File: config.mk
export PLATFORM = asap7
export DESIGN_NAME = rib_arbiter
export DESIGN_NICKNAME = d
export VERILOG_FILES = /design/src/rtl/rib_arbiter.sv
export SDC_FILE = /design/constraint.sdc
export NUM_CORES = 1
export LEC_CHECK = 0
export BUFFER_PORTS_ARGS = -buffer_cell BUFx2_ASAP7_75t_R
export CAP_MARGIN = 25
export CORE_ASPECT_RATIO = 1.2
export CORE_UTILIZATION = 52
export CORNER = TC
export CTS_BUF_LIST = BUFx2_ASAP7_75t_R BUFx4_ASAP7_75t_R BUFx8_ASAP7_75t_R
export DETAILED_ROUTE_END_ITERATION = 8
export PLACE_DENSITY = 0.8
export SLEW_MARGIN = 25
export SYNTH_ARGS = -nofsm -noshare
export SYNTH_HDL_FRONTEND = slang
export SYNTH_SLANG_ARGS = --single-unit
File: constraint.sdc
# times in ps, capacitances in fF
create_clock -name clk -period 284 [get_ports clk]
set_input_delay 42.6 -clock clk [delete_from_list [all_inputs] [get_ports clk]]
set_output_delay 42.6 -clock clk [all_outputs]
set_load 10 [all_outputs]
File: src/rtl/rib_arbiter.sv
// rib_arbiter: registered round-robin arbiter holding each grant for a full RIB transaction
module rib_arbiter #(
  parameter int TIMEOUT = 255,
  parameter int CNT_W = 8
) (
  input  logic       clk,
  input  logic       rst,
  input  logic [3:0] req,
  input  logic [3:0] lock,
  input  logic       s_ack,
  output logic [3:0] grant,
  output logic [1:0] grant_id,
  output logic       grant_valid,
  output logic [3:0] m_ack,
  output logic [3:0] hold,
  output logic       timeout_err
);
  typedef enum logic {IDLE, BUSY} state_t;
  state_t state, state_n;
  logic [1:0] last_id, last_id_n, grant_id_n, base, win_id;
  logic [3:0] grant_n, cand;
  logic [CNT_W-1:0] cnt, cnt_n;
  logic timeout_err_n, win, keep, expire, rel;
  // round-robin search from the pointer; while busy the current owner is excluded
  always_comb begin
    base = state == BUSY ? grant_id : last_id;
    cand = state == BUSY ? req & ~grant : req;
    win = 1'b0;
    win_id = 2'b00;
    for (int k = 4; k >= 1; k--)
      if (cand[base + 2'(k)]) begin
        win = 1'b1;
        win_id = base + 2'(k);
      end
  end
  // transaction end conditions for the current owner
  always_comb begin
    keep = s_ack & lock[grant_id] & req[grant_id];
    expire = ~s_ack & (cnt == CNT_W'(TIMEOUT - 1));
    rel = s_ack ? ~keep : (~req[grant_id] | expire);
  end
  // state register
  always_ff @(posedge clk or posedge rst)
    if (rst) begin
      state <= IDLE;
      grant <= '0;
      grant_id <= '0;
      last_id <= 2'd3;
      cnt <= '0;
      timeout_err <= 1'b0;
    end else begin
      state <= state_n;
      grant <= grant_n;
      grant_id <= grant_id_n;
      last_id <= last_id_n;
      cnt <= cnt_n;
      timeout_err <= timeout_err_n;
    end
  // next-state logic: grant, hold under lock, hand over or fall back to idle
  always_comb begin
    state_n = state;
    grant_n = grant;
    grant_id_n = grant_id;
    last_id_n = last_id;
    cnt_n = cnt;
    timeout_err_n = 1'b0;
    if (state == IDLE) begin
      if (win) begin
        state_n = BUSY;
        grant_n = 4'b0001 << win_id;
        grant_id_n = win_id;
        cnt_n = '0;
      end
    end else if (rel) begin
      last_id_n = grant_id;
      timeout_err_n = expire;
      cnt_n = '0;
      if (win) begin
        grant_n = 4'b0001 << win_id;
        grant_id_n = win_id;
      end else begin
        state_n = IDLE;
        grant_n = '0;
      end
    end else
      cnt_n = keep ? '0 : cnt + CNT_W'(1);
  end
  // zero-latency acknowledge and stall outputs
  always_comb begin
    grant_valid = state == BUSY;
    m_ack = {4{s_ack}} & grant;
    hold = req & ~grant;
  end
endmodule

==> run metrics, run 1 <==
outcome complete, no violations; crit path time final 278 ps; Global Route Usage Sum 8.10%; Worst Setup Path Type reg -> reg; clk sinks 18; # setup viols final 0; Hold Violations, Final 0; share of layout cells above drive strength 1 49.2%; slew margin rel. 51.0%; Hold Path Class in -> async; post-DP HPWL 316 um; Layout fillers 161; area of the multi-input gates 9.99 um^2; synth warn 1; leakage 0.0180 uW; Routed WL 382 um; pre-CTS setup slack 1.87 ps; # DRC 0; FMAX 3590 MHz; core area 32.9 um^2; max-cap violation count 0; DRT iter0 DRCs 23; CP required 314 ps; largest cells by area after synthesis DFFASRHQNx1 38%, AND2x2 6.9%, NAND2x1 4.9%; pwr dens 21700 mW/mm^2; pin count of the biggest net entering global routing 19; xor/xnor share of the synthesized area 1.80%; Syn Inst Count 127; First-pass DRT Iterations 4; Inserted Diodes 0; routability cong. 0.532; CTS Buf Count 3; number of vias per cell 5.91; CP Launch Type flop; setup TNS 0 ps; CP endpoint kind flop; final worst slack 5.57 ps; Mean Syn Cell Area 0.140 um^2; area share of fa/ha/maj cells after synthesis 0%; CTS tree built; post-synth top area share 38.3%; Routed Antenna Nets 0; Initial Utilization 54.2%; chip height 8.41 um; clk slew on worst S/H paths 32 ps; worst skew pair latency 46 ps; CTS max path bufs 2; post-synthesis register bit count 18; Overflow after GRT 0; largest family of logic cells by synthesized area compound AO/OA/AOI/OAI gates; die width 7.34 um; Compound-Gate Fraction of Synth Area 28.3%; cell taking the most area after synthesis DFFASRHQNx1; first-pass GRT wire length 619 um; max-slew violations 0; IO Port Bufs 26; post-synthesis simple-gate area fraction 25.6%; Final nets 207; vias in the first global route 1436; Tcrit/Tclk final 98.0%; Top Ports 27; Worst-Margin Slew 157 ps; crit path max fanout 8; clk_skew 3.84 ps; Mapped Area 17.8 um^2; Unique masters post-synth 31; Area Growth Syn to Fin 35.6%; Die ar. 61.7 um^2; drt wl/cell 1.59 um; FP Rows 23; register area 6.82 um^2; H-tree lvl count 1; sequential fraction of the synthesis area 38.3%; peak supply drop 0.0114 V; detailed-route via count 1424; Post-Route Utilization 73.5%; Clock Root Buffer BUFx2; arrival time worst endpoint 309 ps; unrepaired setup endpoints after global routing false
[cells by family after synthesis]
kind of cell | Yosys count
AO/OA/AOI/OAI | 40
XOR/XNOR | 2
buffers and inverters | 19
flip-flops | 18
other | 1
AND/OR/NAND/NOR | 47
[what timing repair did]
item,4_1_cts,5_1_grt
pin swaps,0,3
hold endpoints to repair,0,0
endpoints found under the setup margin,1,3
resized for setup,1,1
setup buffers,0,5
hold buffers,0,0
[layout make-up]
| type | instances | share of cell area, % |
|---|---|---|
| clock buffers | 4 | 1.63 |
| flip-flops and latches | 18 | 28.3 |
| tie cells | 18 | 3.26 |
| repair buffers | 50 | 16.8 |
| multi-input cells | 89 | 41.4 |
| inverters | 16 | 3.14 |
| well taps | 46 | 5.56 |
[where the power goes]
group          switching [uW]  internal (uW)  total [uW]
Clock                    23.8           22.7        46.4
Sequential               19.3           90.4         110
Combinational             225            142         367
Total                     268            255         523
[sequential cells by signal, indices dropped and copies added, names as in the netlist]
register	flops
cnt	8
grant	4
grant_id	2
grant_valid	1
last_id	2
timeout_err	1
[cell usage in the layout (no fill, tap or decap), types with 3 or more instances in the layout]
cell type / netlist / routed
AOI21x1: 5 / 5
AND3x1: 4 / 4
INVx1: 14 / 12
DFFASRHQNx1: 18 / 18
INVx2: 2 / 4
AND2x2: 14 / 14
NOR2x1: 5 / 4
OAI21x1: 6 / 6
BUFx3: 0 / 23
AO21x1: 8 / 8
OA211x2: 3 / 3
OR3x1: 4 / 4
TIEHIx1: 1 / 18
BUFx2: 2 / 29
OA21x2: 7 / 7
NAND2x1: 10 / 10
[routing by layer]
metal,wire (um),vias up,GRT usage [%]
M7,0,-,0
M6,0,0,0
M5,19,0,3.07
M4,28,20,2.45
M3,219,72,19.1
M2,114,774,14.3
M1,-,558,-
[critical path, stage by stage (launching register included)]
cell	delay [ps]
DFFASRHQNx1	65
BUFx6f	25
OAI21x1	14
AND5x2	27
OR5x1	53
OR3x1	38
NAND2x1	13
AND3x2	29
[path summary, 6_finish.rpt]
| check | start | end | slack [ps] | depth (start not counted) |
|---|---|---|---|---|
| worst max-delay path | grant_valid | cnt[6] | 6 | 7 |
| worst min-delay path | rst | grant_id[0] | 29 | 2 |
| worst max register to register | grant_valid | cnt[6] | 6 | 7 |
| worst min register to register | grant[3] | grant[3] | 69 | 1 |
| max in group asynchronous | rst | last_id[0] | 185 | 2 |
| min in group clk | s_ack | timeout_err | 41 | 4 |
[stage by stage]
step | area, um^2 | std cells | hold slack (ps) | power (uW)
final | 24.1 | 241 | 28.6 | 523
after global routing | 24.1 | 241 | 31.2 | 538
after CTS | 23.6 | 236 | 30.0 | 516
after detailed placement | 23.2 | 232 | 69.2 | 469
after global placement | 23.2 | 232 | 69.5 | 464
after floorplan | 18.6 | 144 | 58.7 | 396
[cell usage after synthesis]
| master | instances |
|---|---|
| AOI21x1 | 5 |
| OA21x2 | 7 |
| AOI211x1 | 1 |
| OAI22x1 | 1 |
| OA211x2 | 3 |
| AO221x1 | 2 |
| OAI21x1 | 6 |
| AND3x1 | 4 |
| NOR2x1 | 5 |
| OA31x2 | 1 |
| AO21x1 | 8 |
| BUFx6f | 1 |
| NAND3x1 | 1 |
| AO32x1 | 2 |
| NOR3x1 | 1 |
| AND5x2 | 1 |
| NAND2x1 | 10 |
| INVx1 | 14 |
| INVx2 | 2 |
| OR3x1 | 4 |
| BUFx2 | 2 |
| AO31x2 | 2 |
| OR2x2 | 2 |
| OR4x1 | 2 |
| DFFASRHQNx1 | 18 |
| TIEHIx1 | 1 |
| AND2x2 | 14 |
| OR5x1 | 1 |
| AO211x2 | 2 |
| XOR2x2 | 2 |
| AND3x2 | 2 |
(Power assumes the default switching activity.)
==> inputs of run 2 (changes only) <==
- GPL_TIMING_DRIVEN: not set -> 0
==> run 2 against run 1 <==
Net effect:
- the run now ends with setup timing unresolved
- register-to-register slack got worse by 8 ps
- cell area fell by 1.5%
- fmax fell by 2.9%
- sequential power barely moved
- critical endpoint unchanged
==> run metrics, run 2 (same netlist as run 1, synthesis figures left out) <==
outcome finished with violations; Initial Utilization 54.2% (unchanged); WL M2 122 um (+7.0%); Hold Path Class in -> async; share of layout cells above drive strength 1 48.9% (-0.28 points); # setup viols final 2 (+2); drt wl/cell 1.61 um (+1.3%); CTS Buf Count 3 (unchanged); CP endpoint kind flop; final worst slack -2.66 ps (-8.23 ps); clk_skew 4.79 ps (+0.949 ps); critical path cell sequence BUFx6f -> OAI21x1 -> AND5x2 -> OR5x1 -> OR3x1 -> NAND2x1 -> AND3x2; Post-Route Utilization 72.4% (-1.1 points); number of cells on the critical path 7 (unchanged); CP required 313 ps (about the same); Final nets 202 (-2.4%); Global Route Usage Sum 8.02% (-0.086 points); arrival time worst endpoint 316 ps (+7 ps); largest registers cnt: 8 flops, grant: 4 flops; clk slew on worst S/H paths 34 ps (+2 ps); CTS tree built; commonest non-fill, non-tap cell in the layout BUFx2; chip height 8.41 um (unchanged); cell family with most CP delay simple AND/OR/NAND/NOR gates; Biggest register cnt; post-DP HPWL 286 um (-9.5%); slew margin rel. 49.4% (-1.5 points); peak supply drop 0.0108 V (-4.8%); H-tree lvl count 1 (unchanged); CP Launch Type flop; core area 32.9 um^2 (unchanged); WL M4 26 um (-7.1%); slowest library cell on the worst path DFFASRHQNx1; Worst-Margin Slew 162 ps (+4.93 ps); detailed-route via count 1443 (+1.3%); Tcrit/Tclk final 101% (+2.9 points); Inserted Diodes 0 (unchanged); top layer in use M5; IO Port Bufs 26 (unchanged); worst skew pair latency 46 ps (about the same); Design Area, Final 23.8 um^2 (-1.5%); leakage 0.0177 uW (-1.9%); total power 511 uW (-2.3%); # DRC 0 (unchanged); CP startpoint grant_valid; FMAX 3490 MHz (-2.9%); Die ar. 61.7 um^2 (unchanged); final cell count without fillers 236 (-2.1%); vias in the first global route 1423 (-0.91%); DRT iter0 DRCs 27 (+17%); Overflow after GRT 0 (unchanged); origin of the critical flop-to-flop path grant_valid; routability cong. 0.533 (+0.28%); crit path max fanout 4 (-4); max-slew violations 0 (unchanged); number of vias per cell 6.11 (+3.5%); max incr delay on CP 70 ps (+6 ps); first-pass GRT wire length 621 um (+0.32%); pwr dens 21500 mW/mm^2 (-0.78%); CTS max path bufs 2 (unchanged); Worst R2R Path Depth 7 (unchanged); WP buf/inv 1 (unchanged); First-pass DRT Iterations 2 (-2); post-placement cell count 216 (-6.9%); most frequent cells in the layout 30 x BUFx2, 18 x DFFASRHQNx1, 18 x TIEHIx1, 16 x BUFx3, 14 x AND2x2; clk sinks 18 (unchanged); Clock Root Buffer BUFx2; M3 Wirelength 207 um (-5.5%); pin count of the biggest net entering global routing 19 (unchanged); Routed WL 379 um (-0.79%); post-placement cell area 21.8 um^2 (-6.1%); Worst Setup Path Type reg -> reg; die width 7.34 um (unchanged); crit path time final 287 ps (+8.23 ps); Hold Violations, Final 0 (unchanged); FP Rows 23 (unchanged); Routed Antenna Nets 0 (unchanged); unrepaired setup endpoints after global routing true; Area Growth Syn to Fin 33.6%; max reg flops 8 (unchanged); hold buffer count at CTS 0 (unchanged); violated checks setup timing; Top Ports 27 (unchanged); max-cap violation count 0 (unchanged)
-- run 2: metal layers --
layer | vias to the layer above | global-route usage (%)
M1 | 548 | -
M2 | 787 | 15.5
M3 | 85 | 18.0
M4 | 23 | 2.10
M5 | 0 | 3.07
M6 | 0 | 0
M7 | - | 0
-- run 2: final cells by class --
cell class / count / area (um^2)
multi-input combinational: 89 / 10.0
fill: 179 / 9.08
sequential: 18 / 6.82
timing repair buffer: 43 / 3.44
tap: 46 / 1.34
tie: 18 / 0.787
inverter: 16 / 0.758
clock buffer: 4 / 0.394
buffer: 2 / 0.219
-- run 2: power breakdown --
group          switching (uW)  leakage (uW)  total [uW]  internal [uW]
clock                    24.3      0.000443        47.0           22.7
combinational             220        0.0144         354            133
sequential               20.1       0.00287         111           90.4
-- run 2: what timing repair did --
| item | in CTS | in global routing |
|---|---|---|
| endpoints found under the setup margin | 9 | 8 |
| setup buffers | 15 | 2 |
| pin swaps | 6 | 10 |
| resized for setup | 1 | 3 |
-- run 2: final timing paths --
path,endpoint,slack (ps)
worst max-delay path,cnt[6],-3
worst min-delay path,grant[0],31
worst max register to register,cnt[6],-3
worst min register to register,grant[3],67
max in group asynchronous,last_id[1],183
min in group clk,grant_valid,47
-- run 2: stage by stage --
stage	hold WS [ps]	setup slack, ps	setup TNS [ps]
after detailed placement	69.0	-25.5	-96.2
after floorplan	58.7	-12.1	-42.9
after global placement	68.3	-24.1	-91.4
after global routing	30.8	-5.88	-17.3
final	30.8	-2.66	-4.06
after CTS	30.6	-0.209	-0.209
==> inputs of run 3 (changes only) <==
- CORE_ASPECT_RATIO: 1.2 -> 0.6
- CORE_MARGIN: not set -> 1
- MAX_ROUTING_LAYER: not set -> M5
==> run 3 against run 2 <==
Net effect:
- the flow still finishes with violations (setup timing)
- highest routed layer unchanged
- clock skew about the same
- critical path depth is the same
- hold slack got worse by 2.3 ps
- clock power barely moved
- critical path type unchanged
==> run metrics, run 3 (same netlist as run 1, synthesis figures left out) <==
die width 9.55 um (+30%); # setup viols final 4 (+2); M3 Wirelength 184 um (-11%); core area 32.4 um^2 (-1.3%); Worst-Margin Slew 160 ps (-2.03 ps); WL M4 56 um (+120%); IO Port Bufs 26 (unchanged); most frequent cells in the layout 30 x BUFx2, 19 x BUFx3, 18 x DFFASRHQNx1, 18 x TIEHIx1, 14 x AND2x2; arrival time worst endpoint 325 ps (+9 ps); post-DP HPWL 292 um (+1.8%); pwr dens 22200 mW/mm^2 (+3.1%); commonest non-fill, non-tap cell in the layout BUFx2; CTS Buf Count 3 (unchanged); outcome finished with violations; final cell count without fillers 226 (-4.2%); leakage 0.0183 uW (+3.6%); Overflow after GRT 0 (unchanged); Worst Setup Path Type reg -> reg; peak supply drop 0.00454 V (-58%); share of layout cells above drive strength 1 50.5% (+1.6 points); CP required 314 ps (about the same); Routed Antenna Nets 0 (unchanged); H-tree lvl count 1 (unchanged); Area Growth Syn to Fin 33.9%; max-slew violations 0 (unchanged); CTS tree built; CP Launch Type flop; FP Rows 16 (-30%); vias in the first global route 1317 (-7.4%); violated checks setup timing; number of vias per cell 6.59 (+7.8%); Routed WL 407 um (+7.4%); # DRC 0 (unchanged); DRT iter0 DRCs 30 (+11%); Global Route Usage Sum 10.8% (+2.8 points); crit path max fanout 5 (+1); Initial Utilization 54.9% (+0.73 points); Inserted Diodes 0 (unchanged); max-cap violation count 0 (unchanged); First-pass DRT Iterations 3 (+1); chip height 6.53 um (-22%); slew margin rel. 50.1% (+0.63 points); pin count of the biggest net entering global routing 19 (unchanged); Worst R2R Path Depth 7 (unchanged); post-placement cell count 202 (-6.5%); crit path time final 295 ps (+7.84 ps); Clock Root Buffer BUFx2; Hold Violations, Final 0 (unchanged); CTS max path bufs 2 (unchanged); first-pass GRT wire length 640 um (+3.1%); max reg flops 8 (unchanged); routability cong. 0.589 (+10%); Die ar. 62.4 um^2 (+1.1%); detailed-route via count 1489 (+3.2%); hold buffer count at CTS 0 (unchanged); Biggest register cnt; unrepaired setup endpoints after global routing true; FMAX 3400 MHz (-2.7%); drt wl/cell 1.80 um (+12%); clk_skew 4.74 ps (-0.0440 ps); clk sinks 18 (unchanged); WL M2 156 um (+28%); pre-CTS setup slack -27.3 ps (-1.86 ps); CP endpoint kind flop; clk slew on worst S/H paths 34 ps (about the same); Tcrit/Tclk final 104% (+2.8 points); top layer in use M5; Hold Path Class in -> async; Top Ports 27 (unchanged); worst skew pair latency 46 ps (about the same); largest registers cnt: 8 flops, grant: 4 flops; final worst slack -10.5 ps (-7.84 ps); Final nets 206 (+2.0%)
-- run 3: changes by cell type in the layout (fill, tap and decap cells not counted), sizes merged --
cell  delta
BUF      +4
-- run 3: critical path: stages (launching register included) --
cell and delay [ps]:
DFFASRHQNx1 73, BUFx3 29, OA21x2 29, OA211x2 39, OAI22x1 15, AO221x2 44
OR2x2 26, OA21x2 21
-- run 3: path summary, 6_finish.rpt --
check | to | slack (ps) | from
worst max-delay path | grant_id[0] | -11 | grant_valid
worst min-delay path | cnt[1] | 28 | rst
worst max register to register | grant_id[0] | -11 | grant_valid
worst min register to register | grant[3] | 69 | grant[3]
max in group asynchronous | last_id[0] | 184 | rst
min in group clk | grant_valid | 47 | s_ack
-- run 3: stage by stage --
stage / hold WS (ps) / power [uW] / setup TNS [ps] / area, um^2 / utilization, %
2_1_floorplan: 58.7 / 396 / -42.9 / 18.6 / -
3_3_place_gp: 68.0 / 442 / -110 / 21.4 / 66.0
3_5_place_dp: 68.6 / 447 / -123 / 21.4 / 66.0
4_1_cts: 31.1 / 518 / -15.8 / 23.3 / 71.9
5_1_grt: 30.3 / 542 / -40.7 / 23.8 / 73.5
6_report: 28.5 / 528 / -28.2 / 23.8 / 73.5
-- run 3: where the power goes --
part	switching (uW)	leakage [uW]	internal, uW
Sequential	22.8	0.00287	90.4
Clock	24.3	0.000443	22.7
Combinational	226	0.0150	142
Total	273	0.0183	255
-- run 3: layer usage --
metal  vias up  global-route usage (%)
M6           0                       -
M5           0                    1.93
M1         556                       -
M2         807                    20.4
M3         115                    14.8
M4          11                    3.43
M7           -                       -
-- run 3: what timing repair did --
item | CTS | global route
endpoints found under the setup margin | 10 | 8
gates resized for setup | 2 | 3
setup buffers | 16 | 5
pin swaps | 8 | 13
-- run 3: layout make-up --
cell class	instances	area [um^2]
inverters	16	0.773
plain buffers	2	0.219
tie cells	18	0.787
flip-flops and latches	18	6.82
well taps	32	0.933
clock buffers	4	0.394
fillers	163	8.59
multi-input cells	89	10.1
repair buffers	47	3.85
